## config.mk

```make
export PLATFORM = ihp-sg13g2
export DESIGN_NAME = gt_out_video_gen
export DESIGN_NICKNAME = d
export VERILOG_FILES = /design/src/rtl/gt_video_pkg.sv /design/src/rtl/gt_video_timing.sv /design/src/rtl/gt_out_video_gen.sv
export SDC_FILE = /design/constraint.sdc
export NUM_CORES = 1
export LEC_CHECK = 0
export ABC_AREA = 1
export BUFFER_PORTS_ARGS = -buffer_cell sg13g2_buf_2
export CAP_MARGIN = 20
export CORE_UTILIZATION = 53
export DETAILED_ROUTE_END_ITERATION = 8
export PLACE_DENSITY = 0.88
export SLEW_MARGIN = 20
export SYNTH_ARGS = -nofsm -noshare
export SYNTH_HDL_FRONTEND = slang
export SYNTH_SLANG_ARGS = --single-unit
```

## constraint.sdc

```tcl
create_clock -name hdmi_pixel_clk -period 2.9 [get_ports hdmi_pixel_clk]
set_input_delay 0.435 -clock hdmi_pixel_clk [delete_from_list [all_inputs] [get_ports hdmi_pixel_clk]]
set_output_delay 0.435 -clock hdmi_pixel_clk [all_outputs]
set_load 0.02 [all_outputs]
```

## src/rtl/gt_video_pkg.sv

```systemverilog
`default_nettype none
// ============================================================================
// gt_video_pkg : OUT-port field map, FSM states and channel quantizer
// Revision     : 1.0
// ============================================================================
package gt_video_pkg;

  localparam int OUT_R_LSB = 0;
  localparam int OUT_G_LSB = 2;
  localparam int OUT_B_LSB = 4;
  localparam int OUT_HS    = 6;
  localparam int OUT_VS    = 7;

  localparam logic [7:0] OUT_IDLE = 8'hC0;

  typedef enum logic [1:0] {
    ST_IDLE = 2'd0,
    ST_RUN  = 2'd1,
    ST_STOP = 2'd2
  } state_t;

  // 2x2 Bayer thresholds indexed by {v[0], h[0]}
  localparam logic [3:0][7:0] BAYER = {8'd16, 8'd48, 8'd32, 8'd0};

`ifdef GT_OUT_DITHER_EN
  function automatic logic [1:0] quant(input logic [7:0] x, input logic [1:0] idx);
    logic [8:0] s;
    s = {1'b0, x} + {1'b0, BAYER[idx]};
    return s[8] ? 2'b11 : s[7:6];
  endfunction
`else
  function automatic logic [1:0] quant(input logic [7:0] x);
    return 2'(x >> 6);
  endfunction
`endif

endpackage
`default_nettype wire

```

## src/rtl/gt_video_timing.sv

```systemverilog
`default_nettype none
// ============================================================================
// gt_video_timing : h/v raster counters with region decodes
// Revision        : 1.0
// ============================================================================
module gt_video_timing #(
  parameter int H_ACTIVE = 640,
  parameter int H_FP     = 16,
  parameter int H_SYNC   = 96,
  parameter int H_BP     = 48,
  parameter int V_ACTIVE = 480,
  parameter int V_FP     = 10,
  parameter int V_SYNC   = 2,
  parameter int V_BP     = 33,
  parameter int HW       = $clog2(H_ACTIVE + H_FP + H_SYNC + H_BP),
  parameter int VW       = $clog2(V_ACTIVE + V_FP + V_SYNC + V_BP)
) (
  input  logic          clk,
  input  logic          rst_n,
  input  logic          advance,
  output logic [HW-1:0] h_cnt,
  output logic [VW-1:0] v_cnt,
  output logic          h_active,
  output logic          v_active,
  output logic          h_sync,
  output logic          v_sync,
  output logic          frame_last
);

  localparam logic [HW-1:0] H_ACT_END  = HW'(H_ACTIVE);
  localparam logic [HW-1:0] H_SYNC_BEG = HW'(H_ACTIVE + H_FP);
  localparam logic [HW-1:0] H_SYNC_END = HW'(H_ACTIVE + H_FP + H_SYNC);
  localparam logic [HW-1:0] H_LAST     = HW'(H_ACTIVE + H_FP + H_SYNC + H_BP - 1);
  localparam logic [VW-1:0] V_ACT_END  = VW'(V_ACTIVE);
  localparam logic [VW-1:0] V_SYNC_BEG = VW'(V_ACTIVE + V_FP);
  localparam logic [VW-1:0] V_SYNC_END = VW'(V_ACTIVE + V_FP + V_SYNC);
  localparam logic [VW-1:0] V_LAST     = VW'(V_ACTIVE + V_FP + V_SYNC + V_BP - 1);

  logic h_last;
  logic v_last;

  assign h_last     = (h_cnt == H_LAST);
  assign v_last     = (v_cnt == V_LAST);
  assign frame_last = h_last && v_last;
  assign h_active   = (h_cnt < H_ACT_END);
  assign v_active   = (v_cnt < V_ACT_END);
  assign h_sync     = (h_cnt >= H_SYNC_BEG) && (h_cnt < H_SYNC_END);
  assign v_sync     = (v_cnt >= V_SYNC_BEG) && (v_cnt < V_SYNC_END);

  // Counters are pinned at the frame origin whenever the generator is idle
  always_ff @(posedge clk or negedge rst_n) begin
    if (!rst_n) begin
      h_cnt <= '0;
      v_cnt <= '0;
    end else if (!advance) begin
      h_cnt <= '0;
      v_cnt <= '0;
    end else if (h_last) begin
      h_cnt <= '0;
      v_cnt <= v_last ? '0 : v_cnt + 1'b1;
    end else begin
      h_cnt <= h_cnt + 1'b1;
    end
  end

endmodule
`default_nettype wire

```

## src/rtl/gt_out_video_gen.sv

```systemverilog
`default_nettype none
// ============================================================================
// gt_out_video_gen : RGB888 ready/valid source -> Gigatron OUT-port byte stream
// Optional 2x2 ordered dither when GT_OUT_DITHER_EN is defined.
// Revision         : 1.0
// ============================================================================
module gt_out_video_gen
  import gt_video_pkg::*;
#(
  parameter int H_ACTIVE = 640,
  parameter int H_FP     = 16,
  parameter int H_SYNC   = 96,
  parameter int H_BP     = 48,
  parameter int V_ACTIVE = 480,
  parameter int V_FP     = 10,
  parameter int V_SYNC   = 2,
  parameter int V_BP     = 33
) (
  input  logic       hdmi_pixel_clk,
  input  logic       rst_n,
  input  logic       enable,
  input  logic       pix_valid,
  input  logic [7:0] pix_r,
  input  logic [7:0] pix_g,
  input  logic [7:0] pix_b,
  output logic       pix_ready,
  input  logic       underflow_clr,
  output logic       underflow,
  output logic       frame_start,
  output logic [7:0] OUT
);

  localparam int HW = $clog2(H_ACTIVE + H_FP + H_SYNC + H_BP);
  localparam int VW = $clog2(V_ACTIVE + V_FP + V_SYNC + V_BP);

  state_t        state;
  logic          advance;
  logic [HW-1:0] h_cnt;
  logic [VW-1:0] v_cnt;
  logic          h_active, v_active, h_sync, v_sync, frame_last;
  logic          take;
  logic [7:0]    out_next;

  assign advance = (state != ST_IDLE);

  gt_video_timing #(
    .H_ACTIVE(H_ACTIVE), .H_FP(H_FP), .H_SYNC(H_SYNC), .H_BP(H_BP),
    .V_ACTIVE(V_ACTIVE), .V_FP(V_FP), .V_SYNC(V_SYNC), .V_BP(V_BP),
    .HW(HW), .VW(VW)
  ) u_timing (
    .clk        (hdmi_pixel_clk),
    .rst_n      (rst_n),
    .advance    (advance),
    .h_cnt      (h_cnt),
    .v_cnt      (v_cnt),
    .h_active   (h_active),
    .v_active   (v_active),
    .h_sync     (h_sync),
    .v_sync     (v_sync),
    .frame_last (frame_last)
  );

  assign pix_ready = advance && h_active && v_active;
  assign take      = pix_ready && pix_valid;

  always_comb begin
    out_next         = '0;
    out_next[OUT_HS] = ~h_sync;
    out_next[OUT_VS] = ~v_sync;
    if (take) begin
`ifdef GT_OUT_DITHER_EN
      out_next[OUT_R_LSB +: 2] = quant(pix_r, {v_cnt[0], h_cnt[0]});
      out_next[OUT_G_LSB +: 2] = quant(pix_g, {v_cnt[0], h_cnt[0]});
      out_next[OUT_B_LSB +: 2] = quant(pix_b, {v_cnt[0], h_cnt[0]});
`else
      out_next[OUT_R_LSB +: 2] = quant(pix_r);
      out_next[OUT_G_LSB +: 2] = quant(pix_g);
      out_next[OUT_B_LSB +: 2] = quant(pix_b);
`endif
    end
  end

  // STOP keeps scanning so the current frame always finishes intact
  always_ff @(posedge hdmi_pixel_clk or negedge rst_n) begin
    if (!rst_n) begin
      state       <= ST_IDLE;
      OUT         <= OUT_IDLE;
      frame_start <= 1'b0;
      underflow   <= 1'b0;
    end else begin
      case (state)
        ST_IDLE: if (enable) state <= ST_RUN;
        ST_RUN:  if (!enable) state <= ST_STOP;
        ST_STOP: begin
          if (enable)          state <= ST_RUN;
          else if (frame_last) state <= ST_IDLE;
        end
        default: state <= ST_IDLE;
      endcase

      OUT         <= advance ? out_next : OUT_IDLE;
      frame_start <= advance && (h_cnt == '0) && (v_cnt == '0);

      if (pix_ready && !pix_valid) underflow <= 1'b1;
      else if (underflow_clr)      underflow <= 1'b0;
    end
  end

endmodule
`default_nettype wire

```

==> summary.txt, run 1 <==
Route
  • Routed WL: 4319 um
  • WL per Instance: 20.67 um
  • Post-route ant nets: 0
  • Via density: 5.699
  • Vias: 1191
  • DRC viols: 0
  • Initial DRT Pass Iterations: 4
  • Starting DRT DRC Count: 67

STA
  • Final Setup Violations: 0
  • Unrepaired setup endpoints after global routing: no
  • Final Hold Viols: 0
  • Max Slew Vio Count: 0
  • Least-Margin Pin Slew: 0.2440 ns
  • WHS: 0.2864 ns
  • Clock period minus worst slack: 1.491 ns
  • Final TNS setup: 0 ns
  • Slew headroom: 90.27%
  • Fin crit share: 51.42%
  • Fmax: 670.6 MHz
  • Clock skew: 0.004511 ns
  • Max-fanout violation count: 0

Floorplan
  • Core area: 4834 um2
  • Starting Density: 56.46%
  • Ports: 40
  • Row count: 18
  • Die area: 11400 um2
  • Die Wd: 106.8 um
  • Die height: 106.8 um
  • TAP cells: 0

Cells and area
  • Most frequent cells in the layout: dfrbpq_1 (32), nand2_1 (27), inv_1 (26)
  • # diodes: 0
  • Share of layout cells above drive strength 1: 17.22%
  • Nets: 240
  • Most common cell after layout, fill and taps aside: dfrbpq_1
  • Syn-to-layout area delta: 13.03%
  • Number of fill cells in the layout: 261
  • Final core utilization: 63.81%

Yosys
  • Cell variety after synth: 21
  • Sequential share of the synthesized area: 57.45%
  • Yosys Warn Count: 1
  • Post-Syn Instances: 174
  • Mean Syn Cell Area: 15.68 um2
  • Synth top area share: 57.45%
  • Synth top area cells: dfrbpq_1 (57%), nand2_1 (7.2%), nor3_1 (5.7%)
  • Largest area contributor in the netlist: dfrbpq_1
  • Synth Register Bits: 32
  • Post-Syn Nets: 203
  • Post-Syn Area: 2729 um2

Placed design
  • RD Place Congestion: 0.4555
  • I/O Buffers: 21
  • Final HPWL from detailed placement: 3393 um

Clock network
  • Cts repair resizes: 0
  • CTS sink count: 32
  • TritonCTS clock tree: built
  • Setup Fix Bufs, Post-CTS: 0
  • H-tree levels: 3
  • Worst skew pair latency: 0.22 ns
  • Clock Path Buffers: 2
  • Clock-pin slew on the worst setup and hold paths: 0.04 ns
  • CTS buffer count: 9
  • CTS Root Cell: buf_4
  • Hold-fix buffers, CTS: 0

Critical path
  • Crit path DAT: 1.06 ns
  • WS Path Type: flop to output port
  • Crit path largest cell delay: 0.21 ns
  • Critical Path End Type: output port
  • Crit path required time: 2.47 ns
  • Highest-delay cell along the critical path: dfrbpq_1
  • CP max FO: 6
  • Critical path buffers and inverters: 2
  • Crit path max-delay family: simple AND/OR/NAND/NOR gates
  • Critical path cell sequence: nor2_1 -> inv_2 -> nand3_1 -> nor3_1 -> buf_2
  • Critical Path Source Type: flop

Power
  • LEAKAGE: 122.0 nW
  • PD cells: 290.5 nW/um2
  • Peak supply drop: 1.688 mV

GRT
  • Number of global-route vias before repair: 1238
  • Overflow after GRT: 0
  • Global-route wire length before repair: 7192 um
  • Initial antenna violation count: 0
  • Largest net degree at the start of global routing: 9
  • Total GRT Usage: 6.006%

Status
  • Status: finished clean

Worst hold path
  • Hold WC Path Type: flop to flop

Run
  • # Max-Cap Violations: 0
[worst paths after layout]
path                                              from  cells past startpoint                             to  slack, ns
setup / recovery                  state[0]$_DFFE_PN0P_                      5                      pix_ready       1.41
hold reg to reg            u_timing.h_cnt[0]$_DFF_PN0_                      1    u_timing.h_cnt[0]$_DFF_PN0_       0.29
min in group asynchronous                        rst_n                      1  u_timing.v_cnt[0]$_DFFE_PN0P_       0.43
setup reg to reg           u_timing.h_cnt[0]$_DFF_PN0_                      8  u_timing.v_cnt[3]$_DFFE_PN0P_       1.68
max in group asynchronous                        rst_n                      4    u_timing.h_cnt[8]$_DFF_PN0_       1.74
hold / removal             u_timing.h_cnt[0]$_DFF_PN0_                      1    u_timing.h_cnt[0]$_DFF_PN0_       0.29
[kinds of logic after synthesis]
logic type | share of synthesized area, %
buf+inv | 6.184
flops | 57.45
compound gates | 3.057
xor+xnor | 2.128
simple gates | 31.18
[power breakdown]
group          switching, mW  internal [mW]
clock network         0.0964          0.113
registers            0.00636          0.621
logic                 0.0365         0.0231
[routing by layer]
metal / vias to the layer above / wire length (um) / GRT usage, %
Metal5: - / 0 / 0
Metal2: 524 / 2447 / 16.36
Metal1: 655 / - / -
Metal3: 12 / 1780 / 8.470
Metal4: 0 / 91 / 0.1727
[Yosys cell counts]
cell / number
xnor2_1: 4
and3_1: 2
nor4_1: 2
nand3_1: 15
a21oi_1: 5
nand2b_1: 2
inv_1: 26
nor2_2: 2
inv_4: 1
nor2b_1: 10
dfrbpq_1: 32
o21ai_1: 3
nand2_1: 27
nor2_1: 18
inv_2: 1
nor3_1: 17
nand2_2: 1
a22oi_1: 1
buf_2: 1
nor2b_2: 1
nand4_1: 3
[registers in the layout, indices dropped and copies added, names as in the netlist]
signal	count
u_timing.v_cnt	10
state	2
underflow	1
u_timing.h_cnt	10
frame_start	1
OUT	8
[cell type report]
class / instances / area (um2) / share of cell area (%)
flip-flops and latches: 32 / 1568 / 50.82
multi-input cells: 113 / 992.5 / 32.18
repair buffers: 27 / 234.1 / 7.588
inverters: 28 / 159.7 / 5.176
clock buffers: 9 / 130.6 / 4.235
[worst reg2reg max path: cells and delay by family, from the launching register on]
family | cells | stage delay (ns)
simple gates | 7 | 0.83
flops | 1 | 0.20
buf+inv | 1 | 0.06
[metrics by stage]
stage	std cells	instance area (um2)	setup WS [ns]	power, mW
floorplan	174	2729	1.790	0.6660
global placement	200	2954	1.519	0.6905
detailed placement	200	2954	1.490	0.6936
CTS	209	3084	1.406	0.9032
global route	209	3084	1.264	0.9320
finish	209	3084	1.409	0.8961
(Power assumes the default switching activity.)
==> run 2: changes to the inputs <==
--- a/config.mk
+++ b/config.mk
@@ -5,12 +5,12 @@
 export SDC_FILE = /design/constraint.sdc
 export NUM_CORES = 1
 export LEC_CHECK = 0
-export ABC_AREA = 1
+export ABC_AREA = 0
 export BUFFER_PORTS_ARGS = -buffer_cell sg13g2_buf_2
 export CAP_MARGIN = 20
-export CORE_UTILIZATION = 53
+export CORE_UTILIZATION = 48
 export DETAILED_ROUTE_END_ITERATION = 8
-export PLACE_DENSITY = 0.88
+export PLACE_DENSITY = 0.83
 export SLEW_MARGIN = 20
 export SYNTH_ARGS = -nofsm -noshare
 export SYNTH_HDL_FRONTEND = slang
==> constraint.sdc (replaced) <==
create_clock -name hdmi_pixel_clk -period 1.3 [get_ports hdmi_pixel_clk]
set_input_delay 0.195 -clock hdmi_pixel_clk [delete_from_list [all_inputs] [get_ports hdmi_pixel_clk]]
set_output_delay 0.195 -clock hdmi_pixel_clk [all_outputs]
set_load 0.02 [all_outputs]
==> summary.txt, run 2 <==
Yosys
  • Post-Syn Nets: 190 (-6.4%)
  • Mean Syn Cell Area: 17.69 um2 (+13%)
  • Post-Syn Area: 2849 um2 (+4.4%)
  • Synth top area cells: dfrbpq_1 (55%), and2_1 (5.1%), nand4_1 (4.2%)
  • Top-count cell post-synth: dfrbpq_1
  • Synth top area share: 55.03% (-2.4 points)
  • Dominant synthesized flop cell: dfrbpq_1
  • Cell variety after synth: 24 (+14%)
  • Top cells by instance count after synthesis: dfrbpq_1 (32), and2_1 (16), nor2_1 (14)
  • Yosys Warn Count: 1 (unchanged)
  • Largest area contributor in the netlist: dfrbpq_1
  • Post-Syn Instances: 161 (-7.5%)
  • Simple-Gate Fraction of Synth Area: 28.98% (-2.2 points)
  • Mux cell area share after synthesis: 1.911% (+1.9 points)
  • Largest family of logic cells by synthesized area: simple AND/OR/NAND/NOR gates
  • Compound-Gate Fraction of Synth Area: 6.178% (+3.1 points)
  • Synth Register Bits: 32 (unchanged)
  • Post-synthesis xor/xnor area fraction: 3.567% (+1.4 points)
  • Sequential share of the synthesized area: 55.03% (-2.4 points)

Cells and area
  • Share of layout cells above drive strength 1: 16.83% (-0.39 points)
  • Biggest regs: u_timing.h_cnt (10), u_timing.v_cnt (10), OUT (8)
  • # diodes: 0 (unchanged)
  • Nets: 233 (-2.9%)
  • Syn-to-layout area delta: 12.93% (about the same)
  • Most frequent cells in the layout: dfrbpq_1 (32), buf_2 (23), and2_1 (16)
  • Most common cell after layout, fill and taps aside: dfrbpq_1
  • Final core utilization: 55.75% (-8.1 points)

Route
  • WL Metal4: 92 um (+1.1%)
  • Metal2 WL: 2399 um (-2.0%)
  • Vias: 1253 (+5.2%)
  • Starting DRT DRC Count: 62 (-7.5%)
  • Routed WL: 4530 um (+4.9%)
  • WL Metal3: 2010 um (+13%)
  • WL per Instance: 22.43 um (+8.5%)
  • DRC viols: 0 (unchanged)
  • Initial DRT Pass Iterations: 5 (+1)
  • Via density: 6.203 (+8.9%)
  • Post-route ant nets: 0 (unchanged)

Floorplan
  • Die area: 12550 um2 (+10%)
  • Ports: 40 (unchanged)
  • Row count: 20 (+2)
  • Die height: 112.0 um (+4.9%)
  • Die Wd: 112.0 um (+4.9%)
  • Core area: 5770 um2 (+19%)
  • TAP cells: 0 (unchanged)
  • Starting Density: 49.37% (-7.1 points)

Critical path
  • Worst Reg-to-Reg Cells: 5 (-3)
  • Crit path required time: 1.40 ns (-1.07 ns)
  • Worst reg2reg path startpoint: u_timing.h_cnt[2]$_DFF_PN0_
  • Critical Path End Type: flop
  • WS Path Type: flop to flop
  • Crit path DAT: 1.26 ns (+0.20 ns)
  • Critical Path Source Type: flop
  • CP max FO: 7 (+1)
  • R2r setup slk: 0.13 ns (-1.55 ns)
  • R2r endpoint: u_timing.v_cnt[9]$_DFFE_PN0P_

Worst hold path
  • Worst hold path depth: 2 (+1)
  • Hold EP: state[1]$_DFFE_PN0P_
  • Hold WC Path Type: input pin to flop
  • Hold_sp: enable

STA
  • Final Hold Viols: 0 (unchanged)
  • Max-fanout violation count: 0 (unchanged)
  • Slew headroom: 87.43% (-2.8 points)
  • Clock skew: 0.004368 ns (-0.0001425 ns)
  • Final TNS setup: 0 ns (unchanged)
  • Clock period minus worst slack: 1.167 ns
  • Max Slew Vio Count: 0 (unchanged)
  • Fin crit share: 89.79%
  • Final worst slack: 0.1327 ns (-1.276 ns)
  • Fmax: 856.7 MHz
  • Unrepaired setup endpoints after global routing: no
  • Least-Margin Pin Slew: 0.3153 ns (+0.07128 ns)
  • Final Setup Violations: 0 (unchanged)

Clock network
  • Clock-pin slew on the worst setup and hold paths: 0.04 ns (about the same)
  • Worst skew pair latency: 0.22 ns (about the same)
  • Hold-fix buffers, CTS: 0 (unchanged)
  • Clock Path Buffers: 2 (unchanged)
  • Cts repair resizes: 0 (unchanged)
  • CTS sink count: 32 (unchanged)
  • H-tree levels: 3 (unchanged)
  • Setup Fix Bufs, Post-CTS: 0 (unchanged)
  • CTS buffer count: 9 (unchanged)
  • CTS Root Cell: buf_4
  • TritonCTS clock tree: built

GRT
  • Number of global-route vias before repair: 1295 (+4.6%)
  • Total GRT Usage: 5.580% (-0.43 points)
  • Global-route wire length before repair: 7660 um (+6.5%)
  • Initial antenna violation count: 0 (unchanged)
  • Overflow after GRT: 0 (unchanged)
  • Largest net degree at the start of global routing: 9 (unchanged)

Run
  • # Max-Cap Violations: 0 (unchanged)

Placed design
  • Setup WS pre-CTS: 0.1501 ns (-1.340 ns)
  • RD Place Congestion: 0.4355 (-4.4%)
  • I/O Buffers: 21 (unchanged)
  • Final HPWL from detailed placement: 3501 um (+3.2%)

Power
  • LEAKAGE: 173.3 nW (+42%)
  • Peak supply drop: 3.728 mV (+120%)
  • PD cells: 625.9 nW/um2 (+120%)

Status
  • Status: finished clean
==> run 2: cell count changes after synthesis, sizes merged, moves of 6 or more <==
cell / delta
nand2: -22
nor2: -6
a21oi: +6
inv: -20
nor2b: -10
and2: +16
nor3: -12
nand4: +8
==> run 2: logic make-up after synthesis <==
family / count (synthesis)
AOI/OAI and AO/OA: 19
muxes: 3
xor gates and xnor gates: 7
buffers and inverters: 14
DFF: 32
and+or+nand+nor: 86
==> run 2: layout make-up <==
cell class                      instances  area, um2
Clock buffer                            9      130.6
Fill cell                             324       2553
Inverter                                8      43.55
Multi-Input combinational cell        115       1158
Sequential cell                        32       1568
Timing Repair Buffer                   38      317.5
==> run 2: worst max-delay path by stage <==
stage / startpoint / endpoint / slack (ns) / cells after the start
after floorplan: u_timing.h_cnt[0]$_DFF_PN0_ / u_timing.v_cnt[6]$_DFFE_PN0P_ / 0.22 / 6
after global placement: u_timing.v_cnt[7]$_DFFE_PN0P_ / state[1]$_DFFE_PN0P_ / 0.15 / 4
after detailed placement: u_timing.h_cnt[2]$_DFF_PN0_ / u_timing.v_cnt[9]$_DFFE_PN0P_ / 0.15 / 5
after CTS: u_timing.h_cnt[2]$_DFF_PN0_ / u_timing.v_cnt[0]$_DFFE_PN0P_ / 0.13 / 5
after global routing: u_timing.h_cnt[1]$_DFF_PN0_ / u_timing.v_cnt[9]$_DFFE_PN0P_ / 0.006 / 5
final: u_timing.h_cnt[2]$_DFF_PN0_ / u_timing.v_cnt[9]$_DFFE_PN0P_ / 0.13 / 5
==> run 2: worst max-delay path: stages, from the launching register on <==
cell,delay [ns]
dfrbpq_1,0.22
and4_1,0.23
and4_1,0.27
buf_2,0.15
nand4_1,0.12
nand3_1,0.06
==> run 2: where the power goes <==
group          total, mW  switching [mW]  internal [mW]
logic              0.139          0.0794         0.0591
clock network      0.465           0.213          0.252
registers           1.41          0.0202           1.39
==> run 2: through the flow <==
| stage | area [um2] | power, mW | hold WS [ns] | cells |
|---|---|---|---|---|
| 6_report | 3217 | 2.013 | 0.09444 | 202 |
| 5_1_grt | 3217 | 2.099 | 0.07372 | 202 |
| 4_1_cts | 3217 | 2.033 | 0.08624 | 202 |
| 3_5_place_dp | 3086 | 1.565 | 0.2907 | 193 |
| 3_3_place_gp | 3086 | 1.559 | 0.2825 | 193 |
| 2_1_floorplan | 2849 | 1.498 | 0.2477 | 161 |
==> run 2: routing by layer <==
layer	vias up	part of all wire, %	global-route usage [%]
Metal1	674	-	-
Metal2	547	53	14.04
Metal3	27	44	8.906
Metal4	5	2.0	0
Metal5	-	0.60	0
==> run 3: changes to the inputs <==
--- a/config.mk
+++ b/config.mk
@@ -6,7 +6,7 @@
 export NUM_CORES = 1
 export LEC_CHECK = 0
 export ABC_AREA = 0
-export BUFFER_PORTS_ARGS = -buffer_cell sg13g2_buf_2
+export BUFFER_PORTS_ARGS = -buffer_cell sg13g2_buf_4
 export CAP_MARGIN = 20
 export CORE_UTILIZATION = 48
 export DETAILED_ROUTE_END_ITERATION = 8
==> summary.txt, run 3 (same netlist as run 2, synthesis figures left out) <==
Critical path
  • Most used cell, CP: and4_1
  • Crit path max-delay family: simple AND/OR/NAND/NOR gates
  • Crit path required time: 1.39 ns (about the same)
  • CP max FO: 8 (+1)
  • Critical path buffers and inverters: 1 (unchanged)
  • Crit path DAT: 1.27 ns (about the same)
  • Critical Path Source Type: flop
  • Critical path cell sequence: and4_1 -> and4_1 -> buf_1 -> nand3b_1 -> a21oi_1
  • Highest-delay cell along the critical path: and4_1
  • Critical Path End Type: flop
  • WS Path Type: flop to flop
  • Crit path largest cell delay: 0.27 ns (about the same)

Power
  • Internal power: 1.716 mW (+0.86%)
  • LEAKAGE: 169.3 nW (-2.3%)
  • Sw power: 317.4 uW (+1.7%)
  • Sw Ratio: 15.61% (+0.11 points)
  • PD cells: 616.5 nW/um2 (-1.5%)
  • Flop pwr share: 69.5% (-0.5 points)
  • Clock Power Share: 23.0% (about the same)
  • Logic pwr share: 7.5% (+0.6 points)
  • Peak supply drop: 3.445 mV (-7.6%)

STA
  • Max-fanout violation count: 0 (unchanged)
  • Fin crit share: 90.67% (+0.88 points)
  • Unrepaired setup endpoints after global routing: no
  • Max Slew Vio Count: 0 (unchanged)
  • Final Setup Violations: 0 (unchanged)
  • Final TNS setup: 0 ns (unchanged)
  • Fmax: 848.3 MHz (-0.98%)
  • WHS: 0.1036 ns (+0.009165 ns)
  • Least-Margin Pin Slew: 0.2879 ns (-0.02737 ns)
  • Slew headroom: 88.52% (+1.1 points)
  • Final worst slack: 0.1212 ns (-0.01150 ns)
  • Clock skew: 0.004457 ns (+0.00008832 ns)
  • Final Hold Viols: 0 (unchanged)
  • Clock period minus worst slack: 1.179 ns (+0.01150 ns)

Route
  • Starting DRT DRC Count: 104 (+68%)
  • WL per Instance: 23.67 um (+5.5%)
  • DRC viols: 0 (unchanged)
  • Routed WL: 4686 um (+3.4%)
  • Initial DRT Pass Iterations: 4 (-1)
  • Post-route ant nets: 0 (unchanged)
  • Via density: 6.308 (+1.7%)
  • Vias: 1249 (-0.32%)

Floorplan
  • Die area: 12550 um2 (unchanged)
  • Core area: 5770 um2 (unchanged)
  • Die Wd: 112.0 um (unchanged)
  • Starting Density: 49.37% (unchanged)
  • Row count: 20 (unchanged)
  • TAP cells: 0 (unchanged)
  • Die height: 112.0 um (unchanged)
  • Ports: 40 (unchanged)

Cells and area
  • # diodes: 0 (unchanged)
  • Nets: 229 (-1.7%)
  • Biggest regs: u_timing.h_cnt (10), u_timing.v_cnt (10), OUT (8)
  • Share of layout cells above drive strength 1: 16.16% (-0.67 points)
  • Number of fill cells in the layout: 319 (-1.5%)
  • Most frequent cells in the layout: dfrbpq_1 (32), buf_4 (30), and2_1 (16)
  • Syn-to-layout area delta: 15.80%
  • Final core utilization: 57.17% (+1.4 points)
  • Register area: 1568 um2 (unchanged)
  • Multi-input combinational cell area: 1158 um2 (unchanged)
  • Most common cell after layout, fill and taps aside: dfrbpq_1

GRT
  • Metal2 Usage GRT: 15.47% (+1.4 points)
  • Layer with the highest usage: Metal2
  • Initial antenna violation count: 0 (unchanged)
  • Metal4 usage in global routing: 0% (unchanged)
  • Total GRT Usage: 5.754% (+0.17 points)
  • Global-route wire length before repair: 7833 um (+2.3%)
  • Overflow after GRT: 0 (unchanged)
  • Metal3 Use GR: 8.442% (-0.46 points)
  • Number of global-route vias before repair: 1268 (-2.1%)
  • Largest net degree at the start of global routing: 9 (unchanged)

Clock network
  • TritonCTS clock tree: built
  • Cts repair resizes: 0 (unchanged)
  • CTS buffer count: 9 (unchanged)
  • Clock-pin slew on the worst setup and hold paths: 0.04 ns (about the same)
  • Hold-fix buffers, CTS: 0 (unchanged)
  • Setup Fix Bufs, Post-CTS: 0 (unchanged)
  • CTS sink count: 32 (unchanged)
  • CTS Root Cell: buf_4
  • Clock Path Buffers: 2 (unchanged)
  • H-tree levels: 3 (unchanged)
  • Worst skew pair latency: 0.22 ns (about the same)

Placed design
  • Setup WS pre-CTS: 0.1339 ns (-0.01621 ns)
  • I/O Buffers: 21 (unchanged)
  • RD Place Congestion: 0.4355 (unchanged)
  • Final HPWL from detailed placement: 3596 um (+2.7%)

Status
  • Status: finished clean

Worst hold path
  • Hold WC Path Type: input pin to flop

Run
  • # Max-Cap Violations: 0 (unchanged)
## run 3: worst paths after layout
| kind | from | end | slack [ns] | depth (start not counted) |
|---|---|---|---|---|
| setup / recovery | u_timing.h_cnt[0]$_DFF_PN0_ | u_timing.v_cnt[5]$_DFFE_PN0P_ | 0.12 | 5 |
| setup reg to reg | u_timing.h_cnt[0]$_DFF_PN0_ | u_timing.v_cnt[5]$_DFFE_PN0P_ | 0.12 | 5 |
| min in group asynchronous | rst_n | u_timing.v_cnt[3]$_DFFE_PN0P_ | 0.18 | 1 |
| max in group asynchronous | rst_n | u_timing.v_cnt[8]$_DFFE_PN0P_ | 0.81 | 2 |
| hold / removal | enable | state[1]$_DFFE_PN0P_ | 0.10 | 2 |
| hold reg to reg | u_timing.h_cnt[3]$_DFF_PN0_ | frame_start$_DFF_PN0_ | 0.31 | 1 |
## run 3: power by group through the flow
stage / sequential, mW / clock, mW / combinational, mW
2_1_floorplan: 1.44 / 0 / 0.0619
3_3_place_gp: 1.43 / 0 / 0.147
3_5_place_dp: 1.43 / 0 / 0.153
4_1_cts: 1.41 / 0.480 / 0.154
5_1_grt: 1.42 / 0.527 / 0.169
6_report: 1.41 / 0.468 / 0.152
## run 3: routing by layer
layer   up-vias  wire (um)
Metal5        -          0
Metal1      667          -
Metal4        0        110
Metal3       26       2070
Metal2      556       2504
## run 3: layout make-up
class | instances | area share [%]
Inverter | 8 | 1.320
Sequential cell | 32 | 47.52
Clock buffer | 9 | 3.960
Timing Repair Buffer | 34 | 12.10
Multi-Input combinational cell | 115 | 35.09
## run 3: stage by stage
step           std cells  power [mW]  instance area, um2
6_report             198       2.033                3299
5_1_grt              198       2.111                3299
4_1_cts              198       2.048                3299
3_5_place_dp         189       1.581                3168
3_3_place_gp         189       1.572                3168
2_1_floorplan        161       1.498                2849
